This run uses the IHP SG13G2 PDK with a modified .lib file. The gates' delay, capacitance and power values were changed, so the results differ from those of the original IHP SG13G2. The other PDK files (.lef, .gds, wire RC) are unchanged.

[src/rtl/wave_gen.sv]
// wave_gen: phase-accumulator oscillator voice with a LUT-free shaper.
// Produces signed saw, ramp-down, variable-duty square or triangle samples
// through a 2-stage registered pipeline. Mode changes are deferred to the
// next phase wrap; retrigger restarts the phase and loads the mode at once.
module wave_gen #(
    parameter int unsigned PHASE_W = 24,
    parameter int unsigned ADDR_W  = 9,
    parameter int unsigned OUT_W   = 16
) (
    input  logic                     clk,
    input  logic                     reset,
    input  logic                     sample_tick,
    input  logic [PHASE_W-1:0]       freq_inc,
    input  logic [1:0]               mode,
    input  logic [ADDR_W-1:0]        duty,
    input  logic                     retrigger,
    output logic signed [OUT_W-1:0]  sample_out,
    output logic                     sample_valid,
    output logic                     wrap
);

    // Number of zero bits appended below the shaper address.
    localparam int unsigned SHIFT_W = OUT_W - ADDR_W;

    // Elaboration-time parameter sanity checks.
    generate
        if (OUT_W < ADDR_W + 1) begin : g_bad_out_w
            $error("wave_gen: OUT_W must be >= ADDR_W+1");
        end
        if (ADDR_W < 2) begin : g_bad_addr_w
            $error("wave_gen: ADDR_W must be >= 2 for the triangle fold");
        end
        if (PHASE_W < ADDR_W) begin : g_bad_phase_w
            $error("wave_gen: PHASE_W must be >= ADDR_W");
        end
    endgenerate

    typedef enum logic [1:0] {
        MODE_SAW    = 2'd0,
        MODE_RAMP   = 2'd1,
        MODE_SQUARE = 2'd2,
        MODE_TRI    = 2'd3
    } mode_t;

    // Architectural state
    logic [PHASE_W-1:0]  r_phase;
    mode_t               r_active_mode;

    // Stage 1 registers
    logic [ADDR_W-1:0]   r_s1_addr;
    mode_t               r_s1_mode;
    logic                r_s1_valid;
    logic                r_wrap;

    // Stage 2 registers
    logic [OUT_W-1:0]    r_sample;
    logic                r_sample_valid;

    // Combinational nets
    mode_t               w_mode_req;
    logic [PHASE_W:0]    w_sum;
    logic                w_wrap_evt;
    logic [PHASE_W-1:0]  w_phase_nxt;
    mode_t               w_active_mode_nxt;
    mode_t               w_mode_eff;
    logic [ADDR_W-1:0]   w_addr_nxt;

    logic [OUT_W-1:0]    w_saw_u;
    logic [OUT_W-1:0]    w_saw;
    logic [ADDR_W-2:0]   w_tri_r;
    logic [OUT_W-1:0]    w_tri_u;
    logic [OUT_W-1:0]    w_tri;
    logic [OUT_W-1:0]    w_square;
    logic [OUT_W-1:0]    w_shape;

    assign w_mode_req = mode_t'(mode);

    // Accumulator sum with carry-out; the carry marks a phase wrap.
    assign w_sum      = {1'b0, r_phase} + {1'b0, freq_inc};
    assign w_wrap_evt = sample_tick & ~retrigger & w_sum[PHASE_W];

    // Next phase and next active mode, retrigger taking priority over tick.
    always_comb begin
        w_phase_nxt       = r_phase;
        w_active_mode_nxt = r_active_mode;
        w_mode_eff        = r_active_mode;
        w_addr_nxt        = r_phase[PHASE_W-1 -: ADDR_W];

        if (retrigger && sample_tick) begin
            w_phase_nxt = freq_inc;
        end else if (retrigger) begin
            w_phase_nxt = '0;
        end else if (sample_tick) begin
            w_phase_nxt = w_sum[PHASE_W-1:0];
        end

        if (w_wrap_evt || retrigger) begin
            w_active_mode_nxt = w_mode_req;
        end

        if (retrigger) begin
            w_mode_eff = w_mode_req;
            w_addr_nxt = '0;
        end
    end

    // Phase accumulator, active mode and stage-1 pipeline registers.
    always_ff @(posedge clk) begin
        if (reset) begin
            r_phase       <= '0;
            r_active_mode <= MODE_SAW;
            r_s1_addr     <= '0;
            r_s1_mode     <= MODE_SAW;
            r_s1_valid    <= 1'b0;
            r_wrap        <= 1'b0;
        end else begin
            r_phase       <= w_phase_nxt;
            r_active_mode <= w_active_mode_nxt;
            r_s1_valid    <= sample_tick;
            r_wrap        <= w_wrap_evt;
            if (sample_tick) begin
                r_s1_addr <= w_addr_nxt;
                r_s1_mode <= w_mode_eff;
            end
        end
    end

    // Shaper: subtracting H from an unsigned value is a flip of its MSB.
    always_comb begin
        w_saw_u  = {r_s1_addr, {SHIFT_W{1'b0}}};
        w_saw    = {~w_saw_u[OUT_W-1], w_saw_u[OUT_W-2:0]};

        w_tri_r  = r_s1_addr[ADDR_W-1] ? ~r_s1_addr[ADDR_W-2:0]
                                       :  r_s1_addr[ADDR_W-2:0];
        w_tri_u  = {w_tri_r, {(SHIFT_W+1){1'b0}}};
        w_tri    = {~w_tri_u[OUT_W-1], w_tri_u[OUT_W-2:0]};

        w_square = (r_s1_addr < duty) ? {1'b0, {(OUT_W-1){1'b1}}}
                                      : {1'b1, {(OUT_W-1){1'b0}}};

        w_shape  = w_saw;
        case (r_s1_mode)
            MODE_SAW:    w_shape = w_saw;
            MODE_RAMP:   w_shape = ~w_saw;
            MODE_SQUARE: w_shape = w_square;
            MODE_TRI:    w_shape = w_tri;
            default:     w_shape = w_saw;
        endcase
    end

    // Stage 2: register the shaped sample and the valid pulse.
    always_ff @(posedge clk) begin
        if (reset) begin
            r_sample       <= '0;
            r_sample_valid <= 1'b0;
        end else if (r_s1_valid) begin
            r_sample       <= w_shape;
            r_sample_valid <= 1'b1;
        end else begin
            r_sample_valid <= 1'b0;
        end
    end

    assign sample_out   = r_sample;
    assign sample_valid = r_sample_valid;
    assign wrap         = r_wrap;

endmodule
[config.mk]
export PLATFORM = ihp-sg13g2
export DESIGN_NAME = wave_gen
export DESIGN_NICKNAME = d
export VERILOG_FILES = /design/src/rtl/wave_gen.sv
export SDC_FILE = /design/constraint.sdc
export NUM_CORES = 1
export LEC_CHECK = 0
export ABC_AREA = 1
export BUFFER_PORTS_ARGS = -buffer_cell sg13g2_buf_2
export CORE_ASPECT_RATIO = 0.8
export CORE_MARGIN = 20
export CORE_UTILIZATION = 55
export CTS_CLUSTER_SIZE = 5
export DETAILED_ROUTE_END_ITERATION = 10
export LIB_FILES = /design/modified/sg13g2_stdcell_typ_1p20V_25C.lib
export PLACE_DENSITY = 0.75
export SLEW_MARGIN = 20
export SYNTH_ARGS = -nofsm -noshare
export SYNTH_HDL_FRONTEND = slang
export SYNTH_SLANG_ARGS = --single-unit
[constraint.sdc]
create_clock -name clk -period 1.9 [get_ports clk]
set_input_delay 0.095 -clock clk [delete_from_list [all_inputs] [get_ports clk]]
set_output_delay 0.095 -clock clk [all_outputs]
set_load 0.03 [all_outputs]
[ihp-sg13g2_excerpts/config.mk]
# Excerpt of ihp-sg13g2/config.mk
# A value set with ?= is a default, which the design's own settings replace.
export DONT_USE_CELLS += \
sg13g2_lgcp_1 \
sg13g2_sighold \
sg13g2_slgcp_1 \
sg13g2_dfrbp_2
export IO_PLACER_V ?= Metal2
export IO_PLACER_H ?= Metal3
export MIN_ROUTING_LAYER    ?= Metal2
export MAX_ROUTING_LAYER    ?= Metal5
[ihp-sg13g2_excerpts/tech.lef]
# Excerpt of ihp-sg13g2/lef/sg13g2_tech.lef
LAYER Metal2
  TYPE ROUTING ;
  DIRECTION VERTICAL ;
  PITCH 0.48 ;
  WIDTH 0.20 ;
END Metal2
LAYER Metal3
  TYPE ROUTING ;
  DIRECTION HORIZONTAL ;
  PITCH 0.42 ;
  WIDTH 0.20 ;
END Metal3
LAYER Metal4
  TYPE ROUTING ;
  DIRECTION VERTICAL ;
  PITCH 0.48 ;
  WIDTH 0.20 ;
END Metal4
LAYER Metal5
  TYPE ROUTING ;
  DIRECTION HORIZONTAL ;
  PITCH 0.42 ;
  WIDTH 0.20 ;
END Metal5
# Excerpt of ihp-sg13g2/lef/sg13g2_stdcell.lef
SITE CoreSite
  CLASS CORE ;
  SIZE 0.48 BY 3.78 ;
END CoreSite
[ihp-sg13g2_excerpts/setRC.tcl]
# Excerpt of ihp-sg13g2/setRC.tcl
# kohm/um and pF/um, for estimates until the routed wires are extracted.
set_layer_rc -layer Metal2 -resistance 2.53519E-03 -capacitance 1.69121E-04
set_layer_rc -layer Metal3 -resistance 1.54329E-03 -capacitance 1.82832E-04
set_layer_rc -layer Metal4 -resistance 6.31424E-04 -capacitance 1.66454E-04
set_layer_rc -layer Metal5 -resistance 6.84051E-04 -capacitance 8.57431E-05
set_wire_rc -signal -resistance 2.07259E-03 -capacitance 1.73072E-04
set_wire_rc -clock -resistance 2.48603E-03 -capacitance 1.44812E-04
[ihp-sg13g2_excerpts/modified/cells.lib]
/* modified .lib (not the original values) */
/* Excerpt of the modified library that the flow read. It holds, for a selection of cell families,
   the type with the most instances after synthesis (run 1). It also covers part of the worst setup
   path after synthesis (run 1). Delay tables are given for some arcs of that path, cut to the rows
   and columns near its slews and loads. Of an arc's conditions, only those that set its delay on
   the path are kept. Further tables are examples, with their first few index points only.
   Everything else is left out. */
/* /design/modified/sg13g2_stdcell_typ_1p20V_25C.lib (modified) */
library (sg13g2_stdcell_typ_1p20V_25C) {
  delay_model : table_lookup;
  capacitive_load_unit (1,pf);
  leakage_power_unit : "1pW";
  time_unit : "1ns";
  voltage_unit : "1V";
  nom_voltage : 1.2;
  power_lut_template (POWER_7x7ds1) {
    variable_1 : input_transition_time;
    variable_2 : total_output_net_capacitance;
  }
  lu_table_template (TIMING_DELAY_7x7ds1) {
    variable_1 : input_net_transition;
    variable_2 : total_output_net_capacitance;
  }
  power_lut_template (passive_POWER_7x1ds1) {
    variable_1 : input_transition_time;
  }
  cell (sg13g2_a21o_2) {
    area : 14.5152;
    pin (X) {
      direction : "output";
      function : "((A1*A2)+B1)";
      timing () {
        related_pin : "A1";
        timing_sense : positive_unate;
        timing_type : combinational;
        when : "!B1";
        cell_rise (TIMING_DELAY_7x7ds1) {
          index_1 ("0.0186, 0.0966");
          index_2 ("0.001, 0.0468, 0.078");
          values ( \
            "0.0457777, 0.0867833, 0.110184", \
            "0.0657258, 0.107044, 0.130419" \
          );
        }
      }
    }
    pin (A1) {
      direction : "input";
      capacitance : 0.00394227;
    }
    pin (A2) {
      direction : "input";
      capacitance : 0.00393364;
    }
    pin (B1) {
      direction : "input";
      capacitance : 0.003738;
    }
  }
  cell (sg13g2_a21oi_1) {
    area : 9.072;
    cell_leakage_power : 98.4502;
    pin (Y) {
      direction : "output";
      function : "!((A1*A2)+B1)";
      timing () {
        related_pin : "A1";
        timing_sense : negative_unate;
        timing_type : combinational;
        cell_rise (TIMING_DELAY_7x7ds1) {
          index_1 ("0.0186, 0.0966");
          index_2 ("0.001, 0.0234");
          values ( \
            "0.0248624, 0.0947126", \
            "0.0385033, 0.111916" \
          );
        }
      }
      internal_power () {
        related_pin : "B1";
        rise_power (POWER_7x7ds1) {
          index_1 ("0.0186, 0.0966, 0.174");
          index_2 ("0.001, 0.0234");
          values ( \
            "0.00244731, 0.00293559", \
            "0.00238244, 0.00266401", \
            "0.00255049, 0.00258047" \
          );
        }
      }
    }
    pin (A1) {
      direction : "input";
      capacitance : 0.00409893;
    }
    pin (A2) {
      direction : "input";
      capacitance : 0.00414731;
    }
    pin (B1) {
      direction : "input";
      capacitance : 0.00391447;
    }
  }
  cell (sg13g2_a21oi_2) {
    area : 14.5152;
    pin (Y) {
      direction : "output";
      function : "!((A1*A2)+B1)";
      timing () {
        related_pin : "A1";
        timing_sense : negative_unate;
        timing_type : combinational;
        cell_rise (TIMING_DELAY_7x7ds1) {
          index_1 ("0.0186, 0.0966");
          index_2 ("0.001, 0.0468");
          values ( \
            "0.0226253, 0.0946156", \
            "0.0356679, 0.111773" \
          );
        }
      }
    }
    pin (A1) {
      direction : "input";
      capacitance : 0.00790573;
    }
    pin (A2) {
      direction : "input";
      capacitance : 0.00826918;
    }
    pin (B1) {
      direction : "input";
      capacitance : 0.00767055;
    }
  }
  cell (sg13g2_and3_1) {
    area : 12.7008;
    cell_leakage_power : 124.663;
    pin (X) {
      direction : "output";
      function : "(A*B*C)";
      timing () {
        related_pin : "A";
        timing_sense : positive_unate;
        timing_type : combinational;
        cell_rise (TIMING_DELAY_7x7ds1) {
          index_1 ("0.0186, 0.0966, 0.174");
          index_2 ("0.001, 0.0234, 0.039");
          values ( \
            "0.0674253, 0.124131, 0.157103", \
            "0.091275, 0.148363, 0.181552", \
            "0.108637, 0.166877, 0.200081" \
          );
        }
      }
    }
    pin (A) {
      direction : "input";
      capacitance : 0.00284001;
    }
    pin (B) {
      direction : "input";
      capacitance : 0.00281614;
    }
    pin (C) {
      direction : "input";
      capacitance : 0.00282518;
    }
  }
  cell (sg13g2_buf_1) {
    area : 7.2576;
    cell_leakage_power : 110.317;
    pin (X) {
      direction : "output";
      function : "A";
      timing () {
        related_pin : "A";
        timing_sense : positive_unate;
        timing_type : combinational;
        cell_rise (TIMING_DELAY_7x7ds1) {
          index_1 ("0.0186, 0.0966, 0.174");
          index_2 ("0.001, 0.0234, 0.039");
          values ( \
            "0.0487069, 0.113009, 0.155713", \
            "0.0813148, 0.146243, 0.189017", \
            "0.101712, 0.167363, 0.210056" \
          );
        }
      }
    }
    pin (A) {
      direction : "input";
      capacitance : 0.00237656;
    }
  }
  cell (sg13g2_dfrbpq_1) {
    area : 48.9888;
    cell_leakage_power : 250.153;
    pin (Q) {
      direction : "output";
      function : "IQ";
      timing () {
        related_pin : "CLK";
        timing_sense : non_unate;
        timing_type : rising_edge;
        cell_rise (TIMING_DELAY_7x7ds1) {
          index_1 ("0.0186, 0.0966, 0.174");
          index_2 ("0.001, 0.0234, 0.039");
          values ( \
            "0.132865, 0.188323, 0.225141", \
            "0.164801, 0.220747, 0.257664", \
            "0.186619, 0.242462, 0.27937" \
          );
        }
      }
    }
    pin (CLK) {
      direction : "input";
      capacitance : 0.00288047;
      internal_power () {
        rise_power (passive_POWER_7x1ds1) {
          index_1 ("0.0186, 0.0966, 0.174");
          values ( \
            "0.0216517, 0.0208946, 0.0209463" \
          );
        }
      }
    }
    pin (D) {
      direction : "input";
      capacitance : 0.0014764;
    }
    pin (RESET_B) {
      direction : "input";
      capacitance : 0.00529013;
    }
    ff (IQ,IQN) {
      clear : "RESET_B'";
      clocked_on : "CLK";
      next_state : "D";
    }
  }
  cell (sg13g2_inv_1) {
    area : 5.4432;
    cell_leakage_power : 42.8422;
    pin (Y) {
      direction : "output";
      function : "!(A)";
    }
    pin (A) {
      direction : "input";
      capacitance : 0.00361299;
    }
  }
  cell (sg13g2_inv_2) {
    area : 7.2576;
    pin (Y) {
      direction : "output";
      function : "!(A)";
      timing () {
        related_pin : "A";
        timing_sense : negative_unate;
        timing_type : combinational;
        cell_rise (TIMING_DELAY_7x7ds1) {
          index_1 ("0.0186, 0.0966");
          index_2 ("0.001, 0.0468");
          values ( \
            "0.0126961, 0.0598545", \
            "0.0239011, 0.0899684" \
          );
        }
      }
    }
    pin (A) {
      direction : "input";
      capacitance : 0.00715035;
    }
  }
  cell (sg13g2_nand2_1) {
    area : 7.2576;
    cell_leakage_power : 45.4975;
    pin (Y) {
      direction : "output";
      function : "!(A*B)";
    }
    pin (A) {
      direction : "input";
      capacitance : 0.00271277;
    }
    pin (B) {
      direction : "input";
      capacitance : 0.00279943;
    }
  }
  cell (sg13g2_nand2_2) {
    area : 10.8864;
    pin (Y) {
      direction : "output";
      function : "!(A*B)";
      timing () {
        related_pin : "A";
        timing_sense : negative_unate;
        timing_type : combinational;
        cell_fall (TIMING_DELAY_7x7ds1) {
          index_1 ("0.0186, 0.0966, 0.174");
          index_2 ("0.001, 0.0468");
          values ( \
            "0.0255383, 0.118208", \
            "0.0447711, 0.156294", \
            "0.0556226, 0.189376" \
          );
        }
      }
    }
    pin (A) {
      direction : "input";
      capacitance : 0.00525612;
    }
    pin (B) {
      direction : "input";
      capacitance : 0.00537034;
    }
  }
  cell (sg13g2_nor2_1) {
    area : 7.2576;
    cell_leakage_power : 77.9481;
    pin (Y) {
      direction : "output";
      function : "!(A+B)";
      timing () {
        related_pin : "A";
        timing_sense : negative_unate;
        timing_type : combinational;
        cell_rise (TIMING_DELAY_7x7ds1) {
          index_1 ("0.0186, 0.0966");
          index_2 ("0.001, 0.0234, 0.039");
          values ( \
            "0.0398505, 0.164271, 0.249561", \
            "0.0623301, 0.193838, 0.279415" \
          );
        }
      }
      internal_power () {
        related_pin : "B";
        rise_power (POWER_7x7ds1) {
          index_1 ("0.0186, 0.0966");
          index_2 ("0.001, 0.0234, 0.039");
          values ( \
            "0.00380024, 0.00451104, 0.00451531", \
            "0.00365832, 0.00408012, 0.00414054" \
          );
        }
      }
    }
    pin (A) {
      direction : "input";
      capacitance : 0.00349678;
    }
    pin (B) {
      direction : "input";
      capacitance : 0.00335692;
    }
  }
  cell (sg13g2_o21ai_1) {
    area : 9.072;
    cell_leakage_power : 67.1192;
    pin (Y) {
      direction : "output";
      function : "!((A1+A2)*B1)";
      timing () {
        related_pin : "A1";
        timing_sense : negative_unate;
        timing_type : combinational;
        cell_rise (TIMING_DELAY_7x7ds1) {
          index_1 ("0.0186, 0.0966, 0.174");
          index_2 ("0.001, 0.0234, 0.039");
          values ( \
            "0.0601573, 0.201264, 0.297886", \
            "0.0858135, 0.230429, 0.327305", \
            "0.102496, 0.255389, 0.352619" \
          );
        }
      }
    }
    pin (A1) {
      direction : "input";
      capacitance : 0.00418072;
    }
    pin (A2) {
      direction : "input";
      capacitance : 0.00414234;
    }
    pin (B1) {
      direction : "input";
      capacitance : 0.00397994;
    }
  }
  cell (sg13g2_or2_2) {
    area : 10.8864;
    cell_leakage_power : 110.959;
    pin (X) {
      direction : "output";
      function : "(A+B)";
      timing () {
        related_pin : "A";
        timing_sense : positive_unate;
        timing_type : combinational;
        cell_rise (TIMING_DELAY_7x7ds1) {
          index_1 ("0.0186, 0.0966, 0.174");
          index_2 ("0.001, 0.0468");
          values ( \
            "0.0459384, 0.095349", \
            "0.0746042, 0.124545", \
            "0.0941864, 0.145606" \
          );
        }
      }
    }
    pin (A) {
      direction : "input";
      capacitance : 0.0031438;
    }
    pin (B) {
      direction : "input";
      capacitance : 0.00292305;
    }
  }
  cell (sg13g2_tiehi) {
    area : 7.2576;
    cell_leakage_power : 34.259;
    pin (L_HI) {
      direction : "output";
      function : "1";
    }
  }
  cell (sg13g2_xor2_1) {
    area : 14.5152;
    cell_leakage_power : 85.0158;
    pin (X) {
      direction : "output";
      function : "(A^B)";
      timing () {
        related_pin : "A";
        timing_sense : non_unate;
        timing_type : combinational;
        cell_rise (TIMING_DELAY_7x7ds1) {
          index_1 ("0.0186, 0.0966");
          index_2 ("0.001, 0.0234");
          values ( \
            "0.0411083, 0.133467", \
            "0.0611377, 0.156637" \
          );
        }
      }
    }
    pin (A) {
      direction : "input";
      capacitance : 0.00540055;
    }
    pin (B) {
      direction : "input";
      capacitance : 0.00482747;
    }
  }
}
Results with the modified .lib:
# == Yosys cells after proc, flatten, opt, wreduce, memory -nomap -nowiden ==
# Index checks and enable logic that the tools add are counted.
# word_totals
register_bits,56
out_inout_bits,18
# op_classes
add_sub_neg,1
n_mux,9
n_lt_le_gt_ge,1
eq_ne,3
bitwise,7
n_reduce_logical,4
# ops
operator,count
two-way mux 24 bit,3
case mux 16 bit (4 select lines),1
adder 24 x 24 -> 25 bit,1
two-way mux 16 bit,1
NOT 16 bit,1
less-than comparator 9 bit,1
two-way mux 9 bit,1
two-way mux 8 bit,1
NOT 8 bit,1
"equality test 2 bit, second input constant",2
NOT 1 bit,3
nonzero test 3 bit,1
bitwise AND 1 bit,2
"equality test 2 x 1 -> 1 bit, second input constant",1
logical NOT 2 bit,1
two-way mux 2 bit,1
logical AND 1 bit,1
logical OR 1 bit,1
two-way mux 1 bit,1

# == Depth between registers and ports, before layout ==
# Gate-level depths: netlist (run 1).
# logic_depth
ltp_word,4
ltp_mapped,29

# == Worst setup path after synthesis (run 1) ==
# No wires, ideal clock.
# synth_path
path_type,flip-flop to flip-flop
start,register r_phase[0]
end,register r_active_mode[0]
t_arrival_ps,1319
n_path_buf,0
t_required_ps,1799
synth_period_minus_slack_ps,1420
setup_slack_ps,480
stages_incl_launch_ff,30
cell_sequence,dfrbpq_1 nand2_2 inv_2 a21o_2 a21oi_2 inv_4 a21oi_2 inv_2 nand2_2 a21oi_2 nand2_2 a21oi_2 nand2_2 a21oi_2 nand2_2 a21oi_2 nand2_2 a21oi_2 nand2_2 a21oi_2 nand2_2 a21oi_2 nand2_2 a21oi_2 a21oi_2 inv_2 a21oi_2 inv_2 nand2_2 a21oi_1
# synth_via
elab_chain_len,3
# synth_lines
item,line_no,source
from (decl),46,logic [PHASE_W-1:0] r_phase;
from (signal assigned),117,r_phase <= w_phase_nxt;
adder 24 x 24 -> 25 bit,79,"assign w_sum = {1'b0, r_phase} + {1'b0, freq_inc};"
bitwise AND 1 bit,80,assign w_wrap_evt = sample_tick & ~retrigger & w_sum[PHASE_W];
logical OR 1 bit,97,if (w_wrap_evt || retrigger) begin
to (signal assigned),118,r_active_mode <= w_active_mode_nxt;
to (decl),47,mode_t r_active_mode;
# Every way passes these cells.
# A chain may end at the register's enable or synchronous reset.

# == Worst setup path in the final report (run 1) ==
# layout_path
start,input freq_inc[0]
end,register r_active_mode[1]
# layout_via
elab_chain_len,3
# layout_lines
item,line_no,source
from (decl),13,"input logic [PHASE_W-1:0] freq_inc,"
adder 24 x 24 -> 25 bit,79,
bitwise AND 1 bit,80,
logical OR 1 bit,97,
# Every way passes these cells.

# == The excerpt's cells in the synthesized netlist (run 1) ==
# synth_cell_usage
lib_cell,count,total_area_um2
a21oi_1,92,834.6
inv_1,54,293.9
nor2_1,53,384.7
dfrbpq_1,50,2449.4
nand2_1,50,362.9
o21ai_1,36,326.6
buf_1,22,159.7
a21oi_2,18,261.3
nand2_2,15,163.3
xor2_1,9,130.6
inv_2,5,36.3
and3_1,2,25.4
a21o_2,1,14.5
or2_2,1,10.9
tiehi,1,7.3
types not in the excerpt (12),81,891.5
all cells,490,6352.9

# == Cell delays on the worst setup path before layout (run 1) ==
# No wires, ideal clock.
# synth_path_start
path_type,flip-flop to flip-flop
launch_clock_arrival_ns,0.0000
# synth_path_arcs
lib_cell,pins,edges,in_slew_ns,fanout,output_load_pF,arc_delay_ns
dfrbpq_1,CLK -> Q,rise -> rise,0.0000,2,0.0096,0.1466
nand2_2,A -> Y,rise -> fall,0.0427,3,0.0132,0.0578
inv_2,A -> Y,fall -> rise,0.0504,2,0.0080,0.0256
a21o_2,A1 -> X,rise -> rise,0.0210,3,0.0129,0.0571
a21oi_2,A1 -> Y,rise -> fall,0.0234,1,0.0139,0.0347
inv_4,A -> Y,fall -> rise,0.0317,3,0.0162,0.0220
a21oi_2,A1 -> Y,rise -> fall,0.0187,3,0.0139,0.0337
inv_2,A -> Y,fall -> rise,0.0364,1,0.0053,0.0201
nand2_2,A -> Y,rise -> fall,0.0155,2,0.0106,0.0442
a21oi_2,A1 -> Y,fall -> rise,0.0455,1,0.0053,0.0341
nand2_2,A -> Y,rise -> fall,0.0287,2,0.0107,0.0482
a21oi_2,A1 -> Y,fall -> rise,0.0458,3,0.0138,0.0476
(+6 left out),-,-,-,-,-,-
nand2_2,A -> Y,rise -> fall,0.0463,1,0.0080,0.0475
a21oi_2,A1 -> Y,fall -> rise,0.0377,3,0.0137,0.0460
nand2_2,A -> Y,rise -> fall,0.0454,1,0.0080,0.0472
a21oi_2,A1 -> Y,fall -> rise,0.0488,3,0.0137,0.0481
nand2_2,A -> Y,rise -> fall,0.0455,1,0.0080,0.0473
a21oi_2,A1 -> Y,fall -> rise,0.0462,3,0.0161,0.0514
a21oi_2,A1 -> Y,rise -> fall,0.0512,1,0.0070,0.0325
inv_2,A -> Y,fall -> rise,0.0288,2,0.0107,0.0246
a21oi_2,A1 -> Y,rise -> fall,0.0219,3,0.0124,0.0327
inv_2,A -> Y,fall -> rise,0.0313,2,0.0107,0.0251
nand2_2,A -> Y,rise -> fall,0.0222,1,0.0041,0.0328
a21oi_1,A1 -> Y,fall -> rise,0.0239,1,0.0015,0.0272
# synth_path_end
t_arrival_ns,1.3186
t_required_ns,1.7988
setup_slack_ns,0.4802

Results with the modified .lib:
==> results.md, run 1 <==
* Synth warn at 1
* Total gr overflow at 0
* Post-CTS sizing at 0
* Die Ht at 136 um
* Syn Std Cell Area at 0.00635 mm2
* Gr usage total at 8.01%
* CP Max Fanout at 3
* Peak supply drop at 8.79 mV
* Most frequent cells in the layout: a21oi_1 (92), buf_2 (63), inv_1 (54)
* Clock period minus final worst setup slack at 1.69 ns
* Commonest non-fill, non-tap cell in the layout: a21oi_1
* Maxcap violations at 0
* Vias in the first global route at 3562
* Final Util at 68.5%
* Clk sinks at 50
* Max-fanout violation count at 0
* Crit end category: flop
* Crit path max-delay cell type: dlygate4sd3_1
* Sequential share of the synthesized area at 38.6%
* Post-detail-place hpwl at 10100 um
* Leakage at 155 nW
* Cell mode on critical path: a21oi_2
* Port bufs at 56
* Synth cell types at 27
* Layout Skew at 0.00842 ns
* Tap Cells at 0
* Setup slack, reg-to-reg at 0.32 ns
* Final total power at 4.04 mW
* Critical Path Source Type: input port
* Via count at 3533
* Routed WL per cell at 20.5 um
* Slew margin rel. at 85.4%
* Initial antenna violation count at 0
* Final antenna-violating net count at 0
* Compound-gate portion of the synthesized area at 30.1%
* Syn Area/Cell at 13.0 um2
* Die width at 160 um
* Core Rows at 24
* Via-per-instance ratio at 5.74
* Highest clock rate at 0.591 GHz
* Num CTS Buffers at 9
* Xor/xnor share of the synthesized area at 2.74%
* Clock network latency to the later pin of the worst-skew pair at 0.23 ns
* Unrepaired setup endpoints after global routing: no
* Core Region at 0.0109 mm2
* Largest net degree at the start of global routing at 9
* CTS tree: done
* Multiplexer share of the synthesized area at 0%
* Die Area at 0.0218 mm2
* Clk buf depth at 2
* # diodes at 0
* First-pass GRT wire length at 20400 um
* Tightest Pin Transition at 0.367 ns
* RD Place Congestion at 0.536
* Worst EP arrival at 1.82 ns
* Final Max Tran Viols at 0
* Final hold vios at 0
* Final Worst Setup Slack at 0.208 ns
* P per Cell Area at 541 mW/mm2
* Root buffer cell: buf_4
* DR iter-0 viols at 232
* Clock slew at reported path FFs at 0.05 ns
* Num ports at 57
* Setup TNS at 0 ns
* Worst setup path class: input port to flop
* Drt drc at 0
* Register bit count reported by yosys at 50
* Fraction of layout cells with a size suffix above 1 at 18.4%
* # setup viols final at 0
* Htree depth at 3
* Initial DRT Pass Iterations at 4
* Simple-Gate Fraction of Synth Area at 19.8%
* Initial Util at 58.4%
* Mapped Cells at 490
* Place WS at 0.337 ns
* Max stage delay on crit path at 0.34 ns
* Status: complete, no violations
* HP Class: input port to flop
* Area grow syn2layout at 17.3%
* Fin crit share at 89.1%
* DRT Wirelength at 12600 um
* Largest family of logic cells by synthesized area: compound AO/OA/AOI/OAI gates
* Nets at 650
* Crit path required time at 2.03 ns
[routing by layer]
layer	up-vias	share of wire (%)	track usage, %	wire length, um
Metal2	1568	47	18.0	6000
Metal1	1892	-	-	-
Metal5	-	0.21	0	27
Metal4	2	2.6	0.0217	325
Metal3	71	50	14.5	6280
[flip-flops by register name, summed over array words and instances, names as in the netlist]
signal / cells
sample_valid: 1
sample_out: 10
r_s1_mode: 2
r_s1_addr: 9
wrap: 1
r_active_mode: 2
r_s1_valid: 1
r_phase: 24
[cell usage after synthesis]
cell	instances	area, um2
o21ai_1	36	327
and2_1	1	9.07
or2_2	1	10.9
nand2_2	15	163
inv_1	54	294
a21o_1	2	25.4
nor3_1	2	18.1
a21oi_2	18	261
xor2_1	9	131
tiehi	1	7.26
a22oi_1	31	336
nand3_1	15	136
nand2b_1	8	72.6
a21oi_1	92	835
buf_8	2	47.2
and3_1	2	25.4
nand2_1	50	363
nand3b_1	1	12.7
inv_2	5	36.3
a221oi_1	8	116
nor2b_1	7	63.5
a21o_2	1	14.5
nor2_1	53	385
inv_4	1	10.9
dfrbpq_1	50	2450
xnor2_1	3	43.5
buf_1	22	160
[path summary, 6_finish.rpt]
kind | start | endpoint | cells after the start
max reg2reg | r_phase[1] | r_active_mode[1] | 29
min reg2reg | r_active_mode[0] | r_active_mode[0] | 2
min | freq_inc[2] | r_phase[2] | 3
max | freq_inc[0] | r_active_mode[1] | 31
[repair_timing]
| item | 4_1_cts | 5_1_grt |
|---|---|---|
| endpoints found under the hold margin | 2 | 3 |
| setup buffers | 0 | 0 |
| hold buffers | 2 | 3 |
[report_power, final]
part	switching [mW]	total (mW)	internal, mW
registers	0.0381	2.96	2.92
logic	0.264	0.463	0.199
clock network	0.254	0.616	0.362
[logic make-up (layout without fill, tap and decap cells)]
kind of cell / after synthesis / in the layout
AOI/OAI and AO/OA: 188 / 188
and+or+nand+nor: 155 / 155
buffers and inverters: 84 / 160
DFF: 50 / 50
xor gates and xnor gates: 12 / 12
other: 1 / 50
[critical path: cells and delay by family]
kind / cells / cell delay (ns)
compound gates: 14 / 0.68
simple gates: 10 / 0.50
buf+inv: 7 / 0.55
[through the flow]
step / instances / hold slack [ns] / instance area (um2)
global placement: 595 / 0.238 / 7190
CTS: 612 / 0.00236 / 7400
global route: 615 / 0.00152 / 7450
floorplan: 539 / 0.169 / 6710
finish: 615 / 0.0247 / 7450
detailed placement: 595 / 0.239 / 7190
[layout make-up]
cell class,count,area (um2)
clock buffers,15,185
flip-flops and latches,50,2450
repair buffers,85,766
tie cells,50,363
multi-input cells,355,3350
fillers,594,3430
inverters,60,341
No activity file was read; power rests on OpenSTA's default activity.
==> inputs of run 2 (changes only) <==
--- a/config.mk
+++ b/config.mk
@@ -12,8 +12,10 @@
 export CORE_UTILIZATION = 55
 export CTS_CLUSTER_SIZE = 5
 export DETAILED_ROUTE_END_ITERATION = 10
+export HOLD_SLACK_MARGIN = 0.15
 export LIB_FILES = /design/modified/sg13g2_stdcell_typ_1p20V_25C.lib
 export PLACE_DENSITY = 0.75
+export SETUP_SLACK_MARGIN = 0.05
 export SLEW_MARGIN = 20
 export SYNTH_ARGS = -nofsm -noshare
 export SYNTH_HDL_FRONTEND = slang
Results with the modified .lib:
==> run 2 against run 1 <==
Maximum frequency down 3.9%. Critical path depth decreased by 8. Largest cell class unchanged. Power up 1.2%. Combinational power grew 11%. Clock skew about the same. First-iteration DRC count decreased by 3.4%. Count of clock-buffer cells in the layout stayed put.
==> results.md, run 2 (synthesis results as in run 1) <==
* # setup viols final at 0 (unchanged)
* First-pass GRT wire length at 21300 um (was 20400 um)
* DR iter-0 viols at 224 (was 232)
* Leakage at 151 nW (was 155 nW)
* Crit end category: flop (unchanged)
* Critical Path Source Type: input port (unchanged)
* Commonest non-fill, non-tap cell in the layout: a21oi_1 (unchanged)
* Initial DRT Pass Iterations at 4 (unchanged)
* Total gr overflow at 0 (unchanged)
* Unrepaired setup endpoints after global routing: no (unchanged)
* HP Class: input port to flop (unchanged)
* Status: complete, no violations (unchanged)
* Critical path depth at 23 (was 31)
* Layout Skew at 0.00869 ns (was 0.00842 ns)
* Tightest Pin Transition at 0.372 ns (was 0.367 ns)
* Critical Path, Cell by Cell: dlygate4sd3_1 > buf_2 > nand2_2 > inv_2 > a21o_2 > a21oi_2 > inv_4 > a21oi_2 > a21oi_1 > a21oi_2 > a21oi_2 > nand2_2 > a21oi_2 > nand2_2 > a21oi_2 > nand2_2 > a21oi_2 > nand2_2 > a21oi_2 > o21ai_1 > nand2b_1 > a21oi_1 > dlygate4sd3_1
* Final Max Tran Viols at 0 (unchanged)
* Most frequent cells in the layout: a21oi_1 (92), buf_2 (63), inv_1 (54) (unchanged)
* Via-per-instance ratio at 5.67 (was 5.74)
* Tap Cells at 0 (unchanged)
* Clock period minus final worst setup slack at 1.76 ns (was 1.69 ns)
* Place WS at 0.337 ns (unchanged)
* R2r worst-path depth at 21 (was 29)
* Hold path cells at 4 (was 3)
* P per Cell Area at 518 mW/mm2 (was 541 mW/mm2)
* Max stage delay on crit path at 0.36 ns (was 0.34 ns)
* Maxcap violations at 0 (unchanged)
* Routed WL per cell at 20.4 um (was 20.5 um)
* Gr usage total at 8.36% (was 8.01%)
* CP Max Fanout at 4 (was 3)
* Fin crit share at 92.6% (was 89.1%)
* Crit path required time at 2.03 ns (about the same)
* Vias in the first global route at 3701 (was 3562)
* Largest net degree at the start of global routing at 9 (unchanged)
* Max FFs per register at 24 (unchanged)
* CTS tree: done (unchanged)
* Clk sinks at 50 (unchanged)
* Core Rows at 24 (unchanged)
* Final Worst Setup Slack at 0.140 ns (was 0.208 ns)
* Slew margin rel. at 85.2% (was 85.4%)
* Top delay family on crit path: buffers and inverters (was compound AO/OA/AOI/OAI gates)
* Max-fanout violation count at 0 (unchanged)
* Setup TNS at 0 ns (unchanged)
* Clock network latency to the later pin of the worst-skew pair at 0.23 ns (about the same)
* Worst setup path class: input port to flop (unchanged)
* Die width at 160 um (unchanged)
* Bufs and invs on worst path at 5 (was 7)
* Fraction of layout cells with a size suffix above 1 at 17.6% (was 18.4%)
* Biggest register: r_phase (unchanged)
* Nets at 676 (was 650)
* Crit path max-delay cell type: dlygate4sd3_1 (unchanged)
* Initial antenna violation count at 0 (unchanged)
* Num ports at 57 (unchanged)
* Root buffer cell: buf_4 (unchanged)
* Metal4 WL at 393 um (was 325 um)
* Die Ht at 136 um (unchanged)
* WL Metal2 at 6320 um (was 6000 um)
* Die Area at 0.0218 mm2 (unchanged)
* Core Region at 0.0109 mm2 (unchanged)
* RD Place Congestion at 0.536 (unchanged)
* Worst EP arrival at 1.89 ns (was 1.82 ns)
* Area grow syn2layout at 24.0% (was 17.3%)
* Highest clock rate at 0.568 GHz (was 0.591 GHz)
* Metal3 WL at 6340 um (was 6280 um)
* Post-detail-place hpwl at 10100 um (unchanged)
* Final antenna-violating net count at 0 (unchanged)
* Via count at 3634 (was 3533)
* Post-CTS sizing at 0 (unchanged)
* Drt drc at 0 (unchanged)
* Final hold vios at 0 (unchanged)
* Post-CTS setup buffers at 0 (unchanged)
* DRT Wirelength at 13100 um (was 12600 um)
* Peak supply drop at 8.50 mV (was 8.79 mV)
* Htree depth at 3 (unchanged)
* Num CTS Buffers at 9 (unchanged)
* Clk buf depth at 2 (unchanged)
* Clock slew at reported path FFs at 0.05 ns (about the same)
* Initial Util at 58.4% (unchanged)
* # diodes at 0 (unchanged)
* Cell mode on critical path: a21oi_2 (unchanged)
* Port bufs at 56 (unchanged)
-- run 2: layout make-up --
type                       instances  area [um2]
multi-input combinational        355        3350
inverter                          60         341
timing repair buffer             111        1190
sequential                        50        2450
fill                             552        3010
clock buffer                      15         185
tie                               50         363
-- run 2: worst register-to-register path, delay by kind of cell (launching register included) --
family	cells	stage delay [ns]
flip-flops	1	0.18
buffers and inverters	3	0.41
AO/OA/AOI/OAI	12	0.60
AND/OR/NAND/NOR	6	0.36
-- run 2: through the flow --
step	hold slack (ns)	power [mW]	utilization, %	area, um2	cells
finish	0.167	4.08	72.4	7880	641
global route	0.159	4.18	72.4	7880	641
CTS	0.157	4.09	72.5	7890	642
detailed placement	0.239	3.44	66.0	7190	595
global placement	0.238	3.44	66.0	7190	595
floorplan	0.169	3.32	-	6710	539
-- run 2: worst paths after layout --
kind                    startpoint                to  slack [ns]
setup reg to reg        r_phase[1]       r_phase[15]        0.25
hold reg to reg   r_active_mode[0]  r_active_mode[0]        0.25
hold / removal           retrigger       r_phase[16]        0.17
setup / recovery       freq_inc[0]       r_phase[15]        0.14
-- run 2: routing by layer --
layer	vias to the layer above	track usage, %	part of all wire [%]
Metal1	1943	-	-
Metal2	1608	19.4	48
Metal3	79	14.6	48
Metal4	4	0.0217	3.0
Metal5	-	0	0.27
-- run 2: timing repair --
item | in CTS | in global routing
setup endpoints to repair | 0 | 1
hold buffers | 32 | 0
hold endpoints to repair | 34 | 0
-- run 2: power breakdown --
part           internal, mW  total [mW]  switching, mW
Clock                 0.362       0.612          0.250
Combinational         0.244       0.515          0.270
Sequential             2.92        2.96         0.0381
Total                  3.53        4.08          0.558
==> inputs of run 3 (changes only) <==
==> constraint.sdc (replaced) <==
create_clock -name clk -period 1.9 [get_ports clk]
set_input_delay 0.57 -clock clk [delete_from_list [all_inputs] [get_ports clk]]
set_output_delay 0.57 -clock clk [all_outputs]
set_load 0.03 [all_outputs]
Results with the modified .lib:
==> run 3 against run 2 <==
Highest routed layer is now Metal4. Largest power group unchanged. Register-to-register slack improved by 0.10 ns. Sequential share of layout area increased by 1.4 points. First-iteration DRC count decreased by 8.0%. Via count decreased by 1.3%. Design area decreased by 4.3%. Worst hold slack improved by 0.077 ns. Count of clock-buffer cells in the layout unchanged.
==> results.md, run 3 (synthesis results as in run 1) <==
* Fraction of layout cells with a size suffix above 1 at 18.6% (was 17.6%)
* CP Max Fanout at 4 (unchanged)
* Most frequent cells in the layout: a21oi_1 (91), buf_2 (64), inv_1 (54) (was a21oi_1 (92), buf_2 (63), inv_1 (54))
* Initial antenna violation count at 0 (unchanged)
* Total gr overflow at 0 (unchanged)
* Num ports at 57 (unchanged)
* Post-placement cell count at 613 (was 595)
* Tap Cells at 0 (unchanged)
* Clock period minus final worst setup slack at 1.75 ns (was 1.76 ns)
* Gr usage total at 8.29% (was 8.36%)
* Routed WL per cell at 20.9 um (was 20.4 um)
* Register area at 0.00245 mm2 (unchanged)
* Place WS at -0.0801 ns (was 0.337 ns)
* Die Area at 0.0218 mm2 (unchanged)
* Crit end category: flop (unchanged)
* Nets at 664 (was 676)
* First-pass GRT wire length at 21000 um (was 21300 um)
* Area after DPL at 0.00734 mm2 (was 0.00719 mm2)
* Layout Skew at 0.0132 ns (was 0.00869 ns)
* Final Util at 69.2% (was 72.4%)
* Final Worst Setup Slack at 0.154 ns (was 0.140 ns)
* Via count at 3586 (was 3634)
* HP Class: flop to flop (was input port to flop)
* RD Place Congestion at 0.535 (was 0.536)
* Final Max Tran Viols at 0 (unchanged)
* # diodes at 0 (unchanged)
* Design Area, Final at 0.00754 mm2 (was 0.00788 mm2)
* Clock slew at reported path FFs at 0.06 ns (was 0.05 ns)
* Biggest register: r_phase (unchanged)
* Critical Path Source Type: input port (unchanged)
* Slew margin rel. at 84.6% (was 85.2%)
* Drt drc at 0 (unchanged)
* Worst setup path class: input port to flop (unchanged)
* Max FFs per register at 24 (unchanged)
* Die width at 160 um (unchanged)
* Finished Layout Cells at 629 (was 641)
* Worst EP arrival at 1.90 ns (was 1.89 ns)
* Clock network latency to the later pin of the worst-skew pair at 0.24 ns (was 0.23 ns)
* Die Ht at 136 um (unchanged)
* DRT Wirelength at 13100 um (about the same)
* Clk buf depth at 2 (unchanged)
* Commonest non-fill, non-tap cell in the layout: a21oi_1 (unchanged)
* Initial Util at 58.4% (unchanged)
* Clk sinks at 50 (unchanged)
* Highest clock rate at 0.573 GHz (was 0.568 GHz)
* Post-CTS Hold Buffers at 0 (was 32)
* Unrepaired setup endpoints after global routing: no (unchanged)
* Fin crit share at 91.9% (was 92.6%)
* Peak supply drop at 16.9 mV (was 8.50 mV)
* Final antenna-violating net count at 0 (unchanged)
* Multi-input gate area at 0.00336 mm2 (was 0.00335 mm2)
* Via-per-instance ratio at 5.70 (was 5.67)
* Status: complete, no violations (unchanged)
* Fillers at 596 (was 552)
* DR iter-0 viols at 206 (was 224)
* Max-fanout violation count at 0 (unchanged)
* Htree depth at 3 (unchanged)
* Metal4 WL at 346 um (was 393 um)
* Crit path required time at 2.05 ns (was 2.03 ns)
* Maxcap violations at 0 (unchanged)
* Core Region at 0.0109 mm2 (unchanged)
* CTS tree: done (unchanged)
* Area grow syn2layout at 18.6% (was 24.0%)
* Initial DRT Pass Iterations at 4 (unchanged)
* Metal3 WL at 6280 um (was 6340 um)
* Root buffer cell: buf_4 (unchanged)
* Leakage at 152 nW (was 151 nW)
* Core Rows at 24 (unchanged)
* # setup viols final at 0 (unchanged)
* Final hold vios at 0 (unchanged)
* Tightest Pin Transition at 0.387 ns (was 0.372 ns)
* P per Cell Area at 539 mW/mm2 (was 518 mW/mm2)
* Largest net degree at the start of global routing at 9 (unchanged)
* Num CTS Buffers at 9 (unchanged)
* WL Metal2 at 6500 um (was 6320 um)
* Vias in the first global route at 3563 (was 3701)
* Post-detail-place hpwl at 10300 um (was 10100 um)
* Port bufs at 56 (unchanged)
* Worst hold slack at 0.244 ns (was 0.167 ns)
[run 3: final cells by class]
class | instances | share of cell area (%)
repair buffers | 99 | 11.1
tie cells | 50 | 4.81
inverters | 60 | 4.53
multi-input cells | 355 | 44.6
flip-flops and latches | 50 | 32.5
clock buffers | 15 | 2.46
[run 3: routing by layer]
metal | share of wire, % | up-vias | GRT usage (%)
Metal4 | 2.6 | 0 | 0.130
Metal5 | 0 | - | 0
Metal2 | 50 | 1587 | 19.3
Metal3 | 48 | 72 | 14.4
Metal1 | - | 1927 | -
[run 3: worst paths after layout]
kind                          from            to  slack (ns)  cells after the start
setup reg to reg        r_phase[1]   r_phase[23]        0.35                     26
setup / recovery       freq_inc[1]   r_phase[23]        0.15                     27
hold reg to reg   r_active_mode[0]  r_s1_mode[0]        0.24                      2
hold / removal    r_active_mode[0]  r_s1_mode[0]        0.24                      2
[run 3: report_power, final]
group	switching, mW	internal [mW]	total, mW
sequential	0.0383	2.92	2.96
clock	0.268	0.362	0.630
combinational	0.272	0.207	0.479
[run 3: repair_timing]
| item | 4_1_cts | 5_1_grt |
|---|---|---|
| endpoints found under the setup margin | 0 | 1 |
| setup buffers | 0 | 1 |
| gates resized for setup | 0 | 2 |
[run 3: worst max-delay path, cell delays in order]
cell and delay (ns):
buf_2 0.07, inv_1 0.02, nand2_1 0.04, a21o_2 0.07
a21oi_2 0.04, inv_4 0.02, a21oi_2 0.04, a21oi_2 0.05
a21oi_2 0.04, a21oi_2 0.04, nand2_2 0.05, a21oi_2 0.04
nand2_2 0.05, a21oi_2 0.04, nand2_2 0.05, a21oi_2 0.05
nand2_2 0.05, a21oi_2 0.06, nand3_1 0.12, a21oi_1 0.07
inv_1 0.03, a21oi_1 0.04, inv_1 0.03, a21oi_1 0.04
xnor2_1 0.07, a21o_1 0.07, a21oi_1 0.03
[run 3: metrics by stage]
step / power (mW) / setup TNS, ns
3_5_place_dp: 3.46 / -0.230
5_1_grt: 4.16 / 0
3_3_place_gp: 3.45 / -0.0194
6_report: 4.06 / 0
2_1_floorplan: 3.32 / 0
4_1_cts: 4.07 / 0
